===== src/rtl/i2s_tx.sv =====
// I2S master transmitter: 16-bit stereo, 32 bclk slots per frame,
// standard one-bit-delayed MSB-first framing from a single clock.
module i2s_tx #(
    parameter int BCLK_DIV = 23
) (
    input  logic        clk,
    input  logic        rst,
    input  logic [15:0] left_in,
    input  logic [15:0] right_in,
    input  logic        sample_valid,
    output logic        sample_ready,
    output logic        frame_start,
    output logic        underrun,
    output logic        bclk,
    output logic        wclk,
    output logic        dout
);

    localparam int DW = $clog2(BCLK_DIV);
    localparam logic [DW-1:0] DIV_LAST = DW'(BCLK_DIV - 1);

    logic [DW-1:0] div;
    logic [4:0]    slot;
    logic [4:0]    slot_next;
    logic [31:0]   shifter;
    logic [15:0]   hold_left;
    logic [15:0]   hold_right;
    logic          div_end;
    logic          fall;
    logic          load;
    logic          take;

    assign div_end   = (div == DIV_LAST);
    assign fall      = div_end & bclk;
    assign slot_next = slot + 5'd1;
    assign load      = fall & (slot == 5'd31);
    assign take      = sample_valid & sample_ready;

    always_ff @(posedge clk) begin
        if (rst) begin
            div  <= '0;
            bclk <= 1'b0;
        end else if (div_end) begin
            div  <= '0;
            bclk <= ~bclk;
        end else begin
            div  <= div + DW'(1);
        end
    end

    // Everything on the serial side moves only on bclk falling edges.
    always_ff @(posedge clk) begin
        if (rst) begin
            slot    <= 5'd31;
            wclk    <= 1'b1;
            dout    <= 1'b0;
            shifter <= '0;
        end else if (fall) begin
            slot <= slot_next;
            wclk <= slot_next[4];
            dout <= shifter[31];
            if (load) begin
                shifter <= {hold_left, hold_right};
            end else begin
                shifter <= {shifter[30:0], 1'b0};
            end
        end
    end

    // A sample taken on the load clock lands in hold; the shifter already
    // took the old hold contents, so ready stays low for the new one.
    always_ff @(posedge clk) begin
        if (rst) begin
            hold_left    <= '0;
            hold_right   <= '0;
            sample_ready <= 1'b1;
            frame_start  <= 1'b0;
            underrun     <= 1'b0;
        end else begin
            frame_start <= load;
            underrun    <= load & sample_ready;
            if (take) begin
                hold_left    <= left_in;
                hold_right   <= right_in;
                sample_ready <= 1'b0;
            end else if (load) begin
                sample_ready <= 1'b1;
            end
        end
    end

endmodule

===== config.mk =====
export PLATFORM = ihp-sg13g2
export DESIGN_NAME = i2s_tx
export DESIGN_NICKNAME = d
export VERILOG_FILES = /design/src/rtl/i2s_tx.sv
export SDC_FILE = /design/constraint.sdc
export NUM_CORES = 1
export LEC_CHECK = 0
export BUFFER_PORTS_ARGS = -buffer_cell sg13g2_buf_2
export CORE_ASPECT_RATIO = 0.5
export CORE_MARGIN = 25
export CORE_UTILIZATION = 50
export CTS_BUF_LIST = sg13g2_buf_2 sg13g2_buf_4 sg13g2_buf_8
export CTS_CLUSTER_SIZE = 4
export DETAILED_ROUTE_END_ITERATION = 6
export PLACE_DENSITY = 0.72
export SLEW_MARGIN = 30
export SYNTH_ARGS = -nofsm -noshare
export SYNTH_HDL_FRONTEND = slang
export SYNTH_SLANG_ARGS = --single-unit

===== constraint.sdc =====
create_clock -name clk -period 1.3 [get_ports clk]
set_input_delay 0.065 -clock clk [delete_from_list [all_inputs] [get_ports clk]]
set_output_delay 0.065 -clock clk [all_outputs]
set_load 0.01 [all_outputs]

======== Word level (Yosys, flattened, before mapping) ========
Cells that the tools add are included.
cells by class
  equal/unequal tests ..................... 2
  reductions and logical operators ........ 2
  multipliers ............................. 0
  add/sub/neg operators ................... 2
  multiplexer cells ....................... 3
  divide/modulo/power cells ............... 0
  shifts and indexed selects .............. 0
  $lt $le $gt $ge ......................... 0
  bitwise gates (word level) .............. 5
operators with widths
  kind                                                           count
  32-bit 2-to-1 mux                                              1
  5-bit by 1-bit adder with 5-bit output, second input constant  2
  5-bit equality test, second input constant                     2
  1-bit bitwise AND                                              4
  1-bit 2-to-1 mux                                               2
  2-bit nonzero test                                             1
  2-bit OR reduction                                             1
  1-bit NOT                                                      1
word-level totals
  latch bits .............................. 0
  memory bits (writable) .................. 0
  word-level logic and storage cells ...... 25
  memory bits (read-only) ................. 0
  memories kept ........................... 0
  register bits ........................... 80

======== Depth between registers and ports, before layout ========
Gate-level depths: netlist of the first run.
  depth in word-level cells ............... 5
  depth in mapped cells ................... 6

======== Worst setup path before layout of the first run ========
Ideal clock, no wire load.
  path type ............................... reg2reg
  start ................................... reg slot[3]
  end ..................................... reg shifter[0]
  period minus slack after synthesis ...... 892 ps
  arrival time ............................ 766 ps
  required time ........................... 1174 ps
  stages on the path, launching flop included .. 7
  buffers on the path ..................... 2
  slack ................................... 408 ps
  path through ............................ dfrbpq_1 -> and4_1 -> and2_2 -> buf_8 -> buf_16 -> nand3_1 -> a21oi_1
on the way
  cells in the longest elaborated chain, start to end .. 3
ends and longest elaborated chain
  what                    RTL line  text
  from (decl)             23        logic [4:0] slot;
  from (signal assigned)  59        slot <= slot_next;
  5-bit equality test     36        assign load = fall & (slot == 5'd31);
  1-bit bitwise AND       36
  32-bit 2-to-1 mux       62        if (load) begin
  to (signal assigned)    63        shifter <= {hold_left, hold_right};
  to (signal assigned)    65        shifter <= {shifter[30:0], 1'b0};
  to (decl)               25        logic [31:0] shifter;
No other way between the ends.
A chain may end at the register's enable or synchronous reset.

======== Final worst setup path of the first run ========
  start ................................... reg bclk
  end ..................................... reg shifter[14]
on the way
  cells in the longest elaborated chain, start to end .. 3
ends and longest elaborated chain
  what                    RTL line  text
  from (decl)             14        output logic bclk,
  from (signal assigned)  45        bclk <= ~bclk;
  1-bit bitwise AND (*)   34        assign fall = div_end & bclk;
  1-bit bitwise AND       36
  32-bit 2-to-1 mux       62
Mark *: on every way between the ends. The rest lies on a longest branch, timed or not.

==> results of run 1 <==
registers in the layout, summed over array words and instances, names as in the netlist:
name          flops
dout              1
hold_left        16
slot              4
frame_start       1
sample_ready      1
hold_right       16
bclk              1
div               5
shifter          32
underrun          1
wclk              1
cells by family after synthesis:
| logic type | after synthesis | synth area share [%] |
|---|---|---|
| simple gates | 135 | 16.0 |
| xor+xnor | 7 | 1.52 |
| flops | 79 | 57.9 |
| compound gates | 133 | 18.1 |
| other cells | 1 | 0.109 |
| buf+inv | 33 | 6.33 |
routing by layer:
| metal | GRT usage [%] | vias to the layer above |
|---|---|---|
| Metal1 | - | 1635 |
| Metal3 | 9.09 | 22 |
| Metal2 | 14.0 | 1241 |
| Metal5 | 0 | - |
| Metal4 | 0 | 0 |
worst max-delay path, delay by kind of cell, from the launching register on:
| kind | cells | cell delay [ns] |
|---|---|---|
| flip-flops | 1 | 0.23 |
| AND/OR/NAND/NOR | 2 | 0.29 |
| AO/OA/AOI/OAI | 2 | 0.17 |
| buffers and inverters | 2 | 0.31 |
worst paths after layout:
kind	endpoint	slack, ns	start	cells after the start
max	shifter[14]	0.17	bclk	6
max reg2reg	shifter[14]	0.17	bclk	6
min	hold_left[9]	0.02	left_in[9]	3
min reg2reg	shifter[28]	0.29	shifter[27]	2
synthesized netlist by cell type:
cell | number | area, µm²
a21o_1 | 1 | 12.7
a21oi_1 | 97 | 880
a22oi_1 | 1 | 10.8
and2_1 | 3 | 27.2
and2_2 | 1 | 10.9
and3_1 | 1 | 12.7
and4_1 | 1 | 14.5
buf_1 | 15 | 109
buf_16 | 1 | 45.4
buf_2 | 3 | 27.2
buf_4 | 4 | 58.1
buf_8 | 7 | 165
dfrbpq_1 | 79 | 3870
inv_1 | 2 | 10.9
inv_2 | 1 | 7.26
nand2_1 | 105 | 762
nand2_2 | 1 | 10.9
nand2b_1 | 2 | 18.1
nand3_1 | 4 | 36.3
nand3b_1 | 2 | 25.4
nor2_1 | 5 | 36.3
nor2b_1 | 3 | 27.2
nor3_1 | 4 | 36.3
nor3_2 | 1 | 16.3
nor4_1 | 1 | 10.9
nor4_2 | 1 | 21.8
o21ai_1 | 34 | 308
tiehi | 1 | 7.26
xnor2_1 | 6 | 87.1
xor2_1 | 1 | 14.5
layout make-up:
class	count	area, µm²
clock buffers	17	401
tie cells	79	573
inverters	3	18.1
fillers	680	4640
flip-flops and latches	79	3870
repair buffers	106	1030
clock inverters	1	5.44
multi-input cells	275	2380
power by group:
group          internal [mW]  total, mW  switching (mW)
sequential              3.34       3.37          0.0263
combinational         0.0961      0.210           0.114
clock                  0.952       1.55           0.596
stage by stage:
stage                     hold slack, ns  util (%)  setup WS, ns  instances
after floorplan                    0.171         -         0.408        466
after global placement             0.235      58.9         0.200        526
after detailed placement           0.237      58.9         0.164        526
after CTS                       0.000278      63.7         0.157        557
after global routing             0.00106      64.1        0.0382        560
final                             0.0162      64.1         0.166        560
timing repair:
action                                 in CTS  in global routing
hold buffers                               13                  3
setup buffers                               0                  0
endpoints found under the hold margin      13                  3
==> out/qor.csv, run 1 <==
stage;metric;value;unit
run_status;outcome;finished with violations;
run_status;violations;max-fanout violations;
clock_tree;h-tree-depth;4;
routing;dr.pass1.iters;4;
yosys;syn-instance-count;388;
routing;wirelength_metal2;6430;µm
clock_tree;cts.path.max_buffers;2;
clock_tree;cts-root-buf;buf_8;
global_routing;grt_antenna_before_repair;0;
timing;fmax;882;MHz
flow_run;drv_cap;0;
timing;period_needed;1.13;ns
die;rows;21;
clock_tree;cts_buffers;17;
routing;postRouteAntennaNets;0;
power;powerDensity;619;nW/µm²
power;p_total;5.13;mW
finish;layout_commonest_cell;nand2_1;
global_routing;grt_pass1_wl;18500;µm
clock_tree;clkSinkCount;79;
yosys;yosysUniqueCellTypes;30;
routing;drt_iter0_drc;143;
placement;gp_congestion;0.477;
worst_setup_path;path_cells;nor2b_1 -> and3_1 -> buf_2 -> buf_1 -> o21ai_1 -> a21oi_1;
finish;syn_to_final_growth;23.9;%
routing;via_per_inst;5.18;
die;dieArea;28100;µm²
placement;io_buffers;40;
timing;period_share;87.2;%
die;core_area;12900;µm²
yosys;synth_seq_cells;79;
timing;drv_fanout;1;
finish;diodes;0;
die;io_pins;41;
placement;dp_hpwl;9010;µm
yosys;ys_seq_area_share;57.9;%
routing;routed_wirelength;11400;µm
worst_setup_path;arrival;1.23;ns
routing;wl_per_cell;20.3;µm
timing;hold_viol_final;0;
routing;topRoutingLayerUsed;Metal4;
die;fp.dieW;213;µm
finish;nets;596;
global_routing;grt_start_max_net_pins;17;
routing;wl_metal4;104;µm
finish;final_cell_mix;nand2_1 (105), a21oi_1 (97), dfrbpq_1 (79), tiehi (79), buf_2 (45);
worst_hold_path;min_path_type;primary input to register;
worst_setup_path;critPathSlowestCell;dfrbpq_1;
worst_setup_path;cp-end-kind;register;
timing;setup_viol;0;
global_routing;gr-total-overflow;0;
die;die_h;132;µm
finish;drive_gt1_share;12.5;%
timing;drv_slew;0;
worst_setup_path;cpPeakStageDelay;0.23;ns
timing;finalSetupTns;0;ns
timing;slew_headroom;91.1;%
die;num_tap_cells;0;
global_routing;grt_pass1_vias;3124;
power;peakVddDrop;0.0121;V
global_routing;track_usage;5.65;%
routing;vias;2898;
yosys;yosysWarnings;1;
routing;wl_metal3;4830;µm
yosys;avgSynthCellArea;17.2;µm²
placement;placed_cell_area;7610;µm²
clock_tree;cts_tree;done;
timing;rsz0062_at_grt;no;
worst_setup_path;path_max_fanout;8;
power;power.leakage;329;nW
clock_tree;cts_resized;0;
clock_tree;cts.clk_slew.worst_paths;0.03;ns
worst_setup_path;critPathRequiredTime;1.39;ns
clock_tree;clk_latency;0.22;ns
routing;drc;0;
timing;tightestPinTransition;0.224;ns
worst_setup_path;start_kind;register;
die;initial_core_util;51.7;%
yosys;syn_area;6680;µm²
worst_setup_path;crit_type;register to register;
finish;final_area;8280;µm²
timing;skew;0.00268;ns
Power figures use the tool's default switching activity.
==> inputs of run 2 (changes only) <==
--- a/config.mk
+++ b/config.mk
@@ -8,11 +8,11 @@
 export BUFFER_PORTS_ARGS = -buffer_cell sg13g2_buf_2
 export CORE_ASPECT_RATIO = 0.5
 export CORE_MARGIN = 25
-export CORE_UTILIZATION = 50
+export CORE_UTILIZATION = 40
 export CTS_BUF_LIST = sg13g2_buf_2 sg13g2_buf_4 sg13g2_buf_8
 export CTS_CLUSTER_SIZE = 4
 export DETAILED_ROUTE_END_ITERATION = 6
-export PLACE_DENSITY = 0.72
+export RECOVER_POWER = 100
 export SLEW_MARGIN = 30
 export SYNTH_ARGS = -nofsm -noshare
 export SYNTH_HDL_FRONTEND = slang
==> run 2 against run 1 <==
- highest routed layer unchanged
- final cell count fell by 1.4%
- global-route usage fell by 0.77 points
- first-iteration DRC count rose by 25%
- largest power group unchanged
- sequential power barely moved
- the run still ends with max-fanout violations unresolved
- worst hold slack got worse by 0.0018 ns
- largest cell class unchanged
==> out/qor.csv, run 2 (synthesis results as in run 1) <==
stage;metric;value;unit
worst_setup_path;arrival;1.27;ns
worst_setup_path;path_max_fanout;8;
die;num_tap_cells;0;
die;die_h;141;µm
routing;dr.pass1.iters;4;
timing;fin_hold_ws;0.0144;ns
clock_tree;cts_tree;done;
worst_setup_path;path_buf_inv;2;
die;rows;23;
placement;dp_slack;0.162;ns
finish;largest_reg_flops;32;
placement;io_buffers;40;
routing;drt_iter0_drc;179;
power;peakVddDrop;0.0124;V
timing;tightestPinTransition;0.250;ns
timing;setup_ws;0.124;ns
timing;drv_slew;0;
finish;layout.cells.non_filler;552;
placement;dp_hpwl;9080;µm
timing;hold_viol_final;0;
clock_tree;clk_latency;0.22;ns
run_status;violations;max-fanout violations;
global_routing;grt_pass1_wl;18500;µm
global_routing;gr-usage-metal4;0;%
power;p_total;5.13;mW
worst_setup_path;cpPeakStageDelay;0.21;ns
worst_setup_path;cp-end-kind;register;
global_routing;use_metal2;12.2;%
routing;via_per_inst;5.15;
routing;postRouteAntennaNets;0;
clock_tree;post-cts-setup-buffers;0;
timing;skew;0.00253;ns
timing;slew_headroom;90.0;%
clock_tree;cts_resized;0;
finish;layout_commonest_cell;nand2_1;
routing;drc;0;
timing;period_needed;1.18;ns
finish;syn_to_final_growth;22.4;%
global_routing;gr-total-overflow;0;
power;power.leakage;511;nW
worst_setup_path;path_cells;and4_1 -> and2_1 -> buf_8 -> buf_2 -> a21oi_1 -> a21oi_1;
global_routing;busiest_layer;Metal2;
power;powerDensity;628;nW/µm²
timing;finalSetupTns;0;ns
global_routing;use_metal3;7.86;%
timing;fmax;850;MHz
clock_tree;h-tree-depth;4;
global_routing;track_usage;4.87;%
worst_setup_path;path_common_cell;a21oi_1;
routing;wl_per_cell;21.1;µm
clock_tree;cts.path.max_buffers;2;
finish;largestRegisters;shifter: 32 flops, hold_left: 16 flops, hold_right: 16 flops;
worst_setup_path;start_kind;register;
finish;top_register;shifter;
clock_tree;clkSinkCount;79;
global_routing;grt_pass1_vias;3036;
timing;rsz0062_at_grt;no;
finish;nets;588;
finish;final_cell_mix;nand2_1 (105), a21oi_1 (97), dfrbpq_1 (79), tiehi (79), buf_1 (44);
die;io_pins;41;
die;core_area;15800;µm²
placement;gp_congestion;0.467;
die;fp.dieW;233;µm
run_status;outcome;finished with violations;
timing;period_share;90.5;%
routing;vias;2841;
clock_tree;cts-root-buf;buf_8;
global_routing;grt_start_max_net_pins;17;
worst_setup_path;critPathRequiredTime;1.39;ns
worst_setup_path;cp_top_family;simple AND/OR/NAND/NOR gates;
worst_setup_path;crit_type;register to register;
die;dieArea;32900;µm²
placement;place_inst;521;
clock_tree;holdBufCountCts;7;
timing;drv_fanout;1;
flow_run;drv_cap;0;
worst_setup_path;critPathSlowestCell;and2_1;
routing;routed_wirelength;11700;µm
die;initial_core_util;42.2;%
clock_tree;cts.clk_slew.worst_paths;0.03;ns
finish;diodes;0;
clock_tree;cts_buffers;17;
worst_hold_path;min_path_type;primary input to register;
worst_setup_path;reg2reg_slack;0.12;ns
finish;drive_gt1_share;10.9;%
global_routing;grt_antenna_before_repair;0;
timing;setup_viol;0;
## run 2: cell types whose count changed in the layout (fill, tap and decap cells not counted)
cell           previous run  this run
buf_2                    45        38
dlygate4sd3_1            16        13
buf_1                    42        44
buf_4                     2         0
buf_8                    18        20
and2_1                    3         4
and2_2                    1         0
nor3_1                    4         5
nor3_2                    1         0
nor4_1                    1         2
nor4_2                    1         0
## run 2: path summary, 6_finish.rpt
path	startpoint	end	depth (start not counted)
worst max register to register	slot[3]	shifter[22]	6
worst min register to register	shifter[17]	shifter[18]	2
worst max-delay path	slot[3]	shifter[22]	6
worst min-delay path	right_in[6]	hold_right[6]	3
## run 2: where the power goes
part           switching [mW]  internal [mW]
Sequential             0.0253           3.34
Combinational           0.114         0.0855
Clock                   0.615          0.952
## run 2: tightest hold or removal path: stages
cell and delay, ns:
buf_2 0.06, nand2_1 0.03, a21oi_1 0.05
## run 2: routing by layer
| layer | wire (µm) | vias to the layer above | part of all wire (%) |
|---|---|---|---|
| Metal4 | 27 | 0 | 0.23 |
| Metal1 | - | 1617 | - |
| Metal3 | 5020 | 10 | 43 |
| Metal2 | 6620 | 1214 | 57 |
| Metal5 | 0 | - | 0 |
## run 2: area by class of cell
class                      count  area (µm²)
clock inverter                 1        5.44
multi-input combinational    275        2360
tie                           79         573
inverter                       3        18.1
fill                         927        7640
clock buffer                  17         401
sequential                    79        3870
timing repair buffer          98         947
## run 2: per-stage QoR
step	utilization [%]	cell area (µm²)
after global placement	48.1	7600
after detailed placement	48.1	7600
after floorplan	-	7250
after CTS	51.4	8120
after global routing	51.7	8180
final	51.7	8180
==> inputs of run 3 (changes only) <==
--- a/config.mk
+++ b/config.mk
@@ -5,13 +5,15 @@
 export SDC_FILE = /design/constraint.sdc
 export NUM_CORES = 1
 export LEC_CHECK = 0
+export ABC_CLOCK_PERIOD_IN_PS = 1300
 export BUFFER_PORTS_ARGS = -buffer_cell sg13g2_buf_2
 export CORE_ASPECT_RATIO = 0.5
 export CORE_MARGIN = 25
-export CORE_UTILIZATION = 40
+export CORE_UTILIZATION = 50
 export CTS_BUF_LIST = sg13g2_buf_2 sg13g2_buf_4 sg13g2_buf_8
 export CTS_CLUSTER_SIZE = 4
 export DETAILED_ROUTE_END_ITERATION = 6
+export PLACE_DENSITY = 0.72
 export RECOVER_POWER = 100
 export SLEW_MARGIN = 30
 export SYNTH_ARGS = -nofsm -noshare
==> constraint.sdc (replaced) <==
create_clock -name clk -period 1.3 [get_ports clk]
set_input_delay 0 -clock clk [delete_from_list [all_inputs] [get_ports clk]]
set_output_delay 0 -clock clk [all_outputs]
set_load 0.01 [all_outputs]
==> run 3 against run 2 <==
- sequential cell count did not move
- final cell count up 4.3%
- die area decreased by 15%
- final area increased by 4.2%
- global-route usage rose by 1.2 points
- first-iteration DRC count decreased by 2.8%
- the run still ends with max-fanout violations unresolved
- non-clock buffer count up 24
- clock power is essentially flat
- worst hold slack better by 0.023 ns
- routed wire length grew 5.1%
- register-to-register slack gained 0.02 ns
==> out/qor.csv, run 3 (synthesis results as in run 1) <==
stage;metric;value;unit
routing;wl_metal3;5030;µm
global_routing;track_usage;6.11;%
finish;top_register;shifter;
global_routing;grt_start_max_net_pins;17;
routing;wl_metal4;247;µm
finish;syn_to_final_growth;27.5;%
die;dieArea;28100;µm²
timing;hold_viol_final;0;
routing;wl_per_cell;21.3;µm
finish;regArea;3870;µm²
die;core_area;12900;µm²
timing;drv_fanout;1;
finish;diodes;0;
finish;largestRegisters;shifter: 32 flops, hold_left: 16 flops, hold_right: 16 flops;
die;fp.dieW;213;µm
power;peakVddDrop;0.0211;V
worst_setup_path;path_cells;and2_2 -> buf_1 -> nand2_1 -> a21oi_1 -> dlygate4sd3_1;
run_status;outcome;finished with violations;
routing;postRouteAntennaNets;0;
routing;wirelength_metal2;6980;µm
timing;drv_slew;0;
placement;placed_cell_area;7590;µm²
finish;multi_input_area;2360;µm²
power;internal_power;4.42;mW
timing;skew;0.00349;ns
routing;routed_wirelength;12300;µm
power;clkPwrFrac;30.4;%
worst_setup_path;crit_type;register to register;
clock_tree;clkSinkCount;79;
finish;final_cell_mix;nand2_1 (105), a21oi_1 (97), dfrbpq_1 (79), tiehi (79), buf_1 (50);
power;p_switching;771;µW
die;rows;21;
finish;n_fill_cell;650;
worst_hold_path;min_path_type;primary input to register;
routing;vias;3102;
power;p_total;5.19;mW
clock_tree;cts_tree;done;
routing;via_per_inst;5.39;
routing;drt_iter0_drc;174;
clock_tree;cts.clk_slew.worst_paths;0.03;ns
power;powerDensity;609;nW/µm²
worst_setup_path;start_kind;register;
global_routing;gr-total-overflow;0;
clock_tree;cts.path.max_buffers;2;
placement;dp_hpwl;9150;µm
global_routing;grt_pass1_wl;20200;µm
placement;gp_congestion;0.477;
power;power.leakage;321;nW
routing;drc;0;
worst_setup_path;path_max_fanout;8;
worst_setup_path;critPathSlowestCell;dlygate4sd3_1;
routing;dr.pass1.iters;4;
finish;drive_gt1_share;10.1;%
worst_setup_path;cp-end-kind;register;
die;die_h;132;µm
timing;setup_viol;0;
flow_run;drv_cap;0;
global_routing;grt_pass1_vias;3267;
timing;slew_headroom;87.4;%
worst_setup_path;critPathRequiredTime;1.41;ns
global_routing;grt_antenna_before_repair;0;
power;seqPwrFrac;64.9;%
clock_tree;clk_latency;0.23;ns
timing;period_needed;1.16;ns
clock_tree;h-tree-depth;4;
timing;tightestPinTransition;0.315;ns
placement;io_buffers;40;
placement;dp_slack;0.144;ns
timing;setup_ws;0.140;ns
worst_setup_path;cpPeakStageDelay;0.38;ns
power;p_comb_share;4.7;%
die;io_pins;41;
clock_tree;cts-root-buf;buf_8;
timing;rsz0062_at_grt;no;
power;switching_share;14.9;%
finish;final_area;8520;µm²
die;num_tap_cells;0;
timing;finalSetupTns;0;ns
timing;period_share;89.2;%
run_status;violations;max-fanout violations;
finish;largest_reg_flops;32;
finish;layout_commonest_cell;nand2_1;
timing;fmax;862;MHz
finish;nets;612;
worst_setup_path;arrival;1.27;ns
clock_tree;cts_buffers;17;
die;initial_core_util;51.7;%
[run 3: area by class of cell]
type,instances,area share [%]
tie cells,79,6.73
multi-input cells,275,27.8
inverters,3,0.213
flip-flops and latches,79,45.4
clock buffers,17,4.71
repair buffers,122,15.1
clock inverters,1,0.0639
[run 3: routing by layer]
layer / part of all wire (%) / up-vias / track usage (%)
Metal1: - / 1668 / -
Metal2: 57 / 1373 / 15.8
Metal3: 41 / 61 / 9.32
Metal4: 2.0 / 0 / 0.0938
Metal5: 0 / - / 0
[run 3: metrics by stage]
step,hold WS [ns],std cells,utilization [%]
global route,0.0438,576,66.0
global placement,0.170,523,58.7
CTS,0.0184,576,66.3
finish,0.0370,576,66.0
detailed placement,0.174,523,58.7
floorplan,0.106,466,-
[run 3: critical path: cells and delay by family, from the launching register on]
family          cells  cell delay [ns]
buf+inv             2             0.48
flops               1             0.24
simple gates        2             0.24
compound gates      1             0.07
[run 3: worst paths after layout]
path	cells past startpoint	start	end	slack, ns
worst max register to register	5	sample_ready	hold_left[14]	0.14
worst max-delay path	5	sample_ready	hold_left[14]	0.14
worst min register to register	2	shifter[9]	shifter[10]	0.29
worst min-delay path	3	sample_valid	sample_ready	0.04
[run 3: what timing repair did]
action,in CTS,in global routing
resized for setup,0,1
hold buffers,35,0
setup endpoints to repair,0,1
hold endpoints to repair,32,0
setup buffers,0,0
[run 3: power by group through the flow]
stage	sequential (mW)	combinational (mW)	clock (mW)
floorplan	3.39	0.104	0
global placement	3.40	0.174	0
detailed placement	3.40	0.178	0
CTS	3.37	0.241	1.60
global route	3.37	0.272	1.69
finish	3.37	0.243	1.58
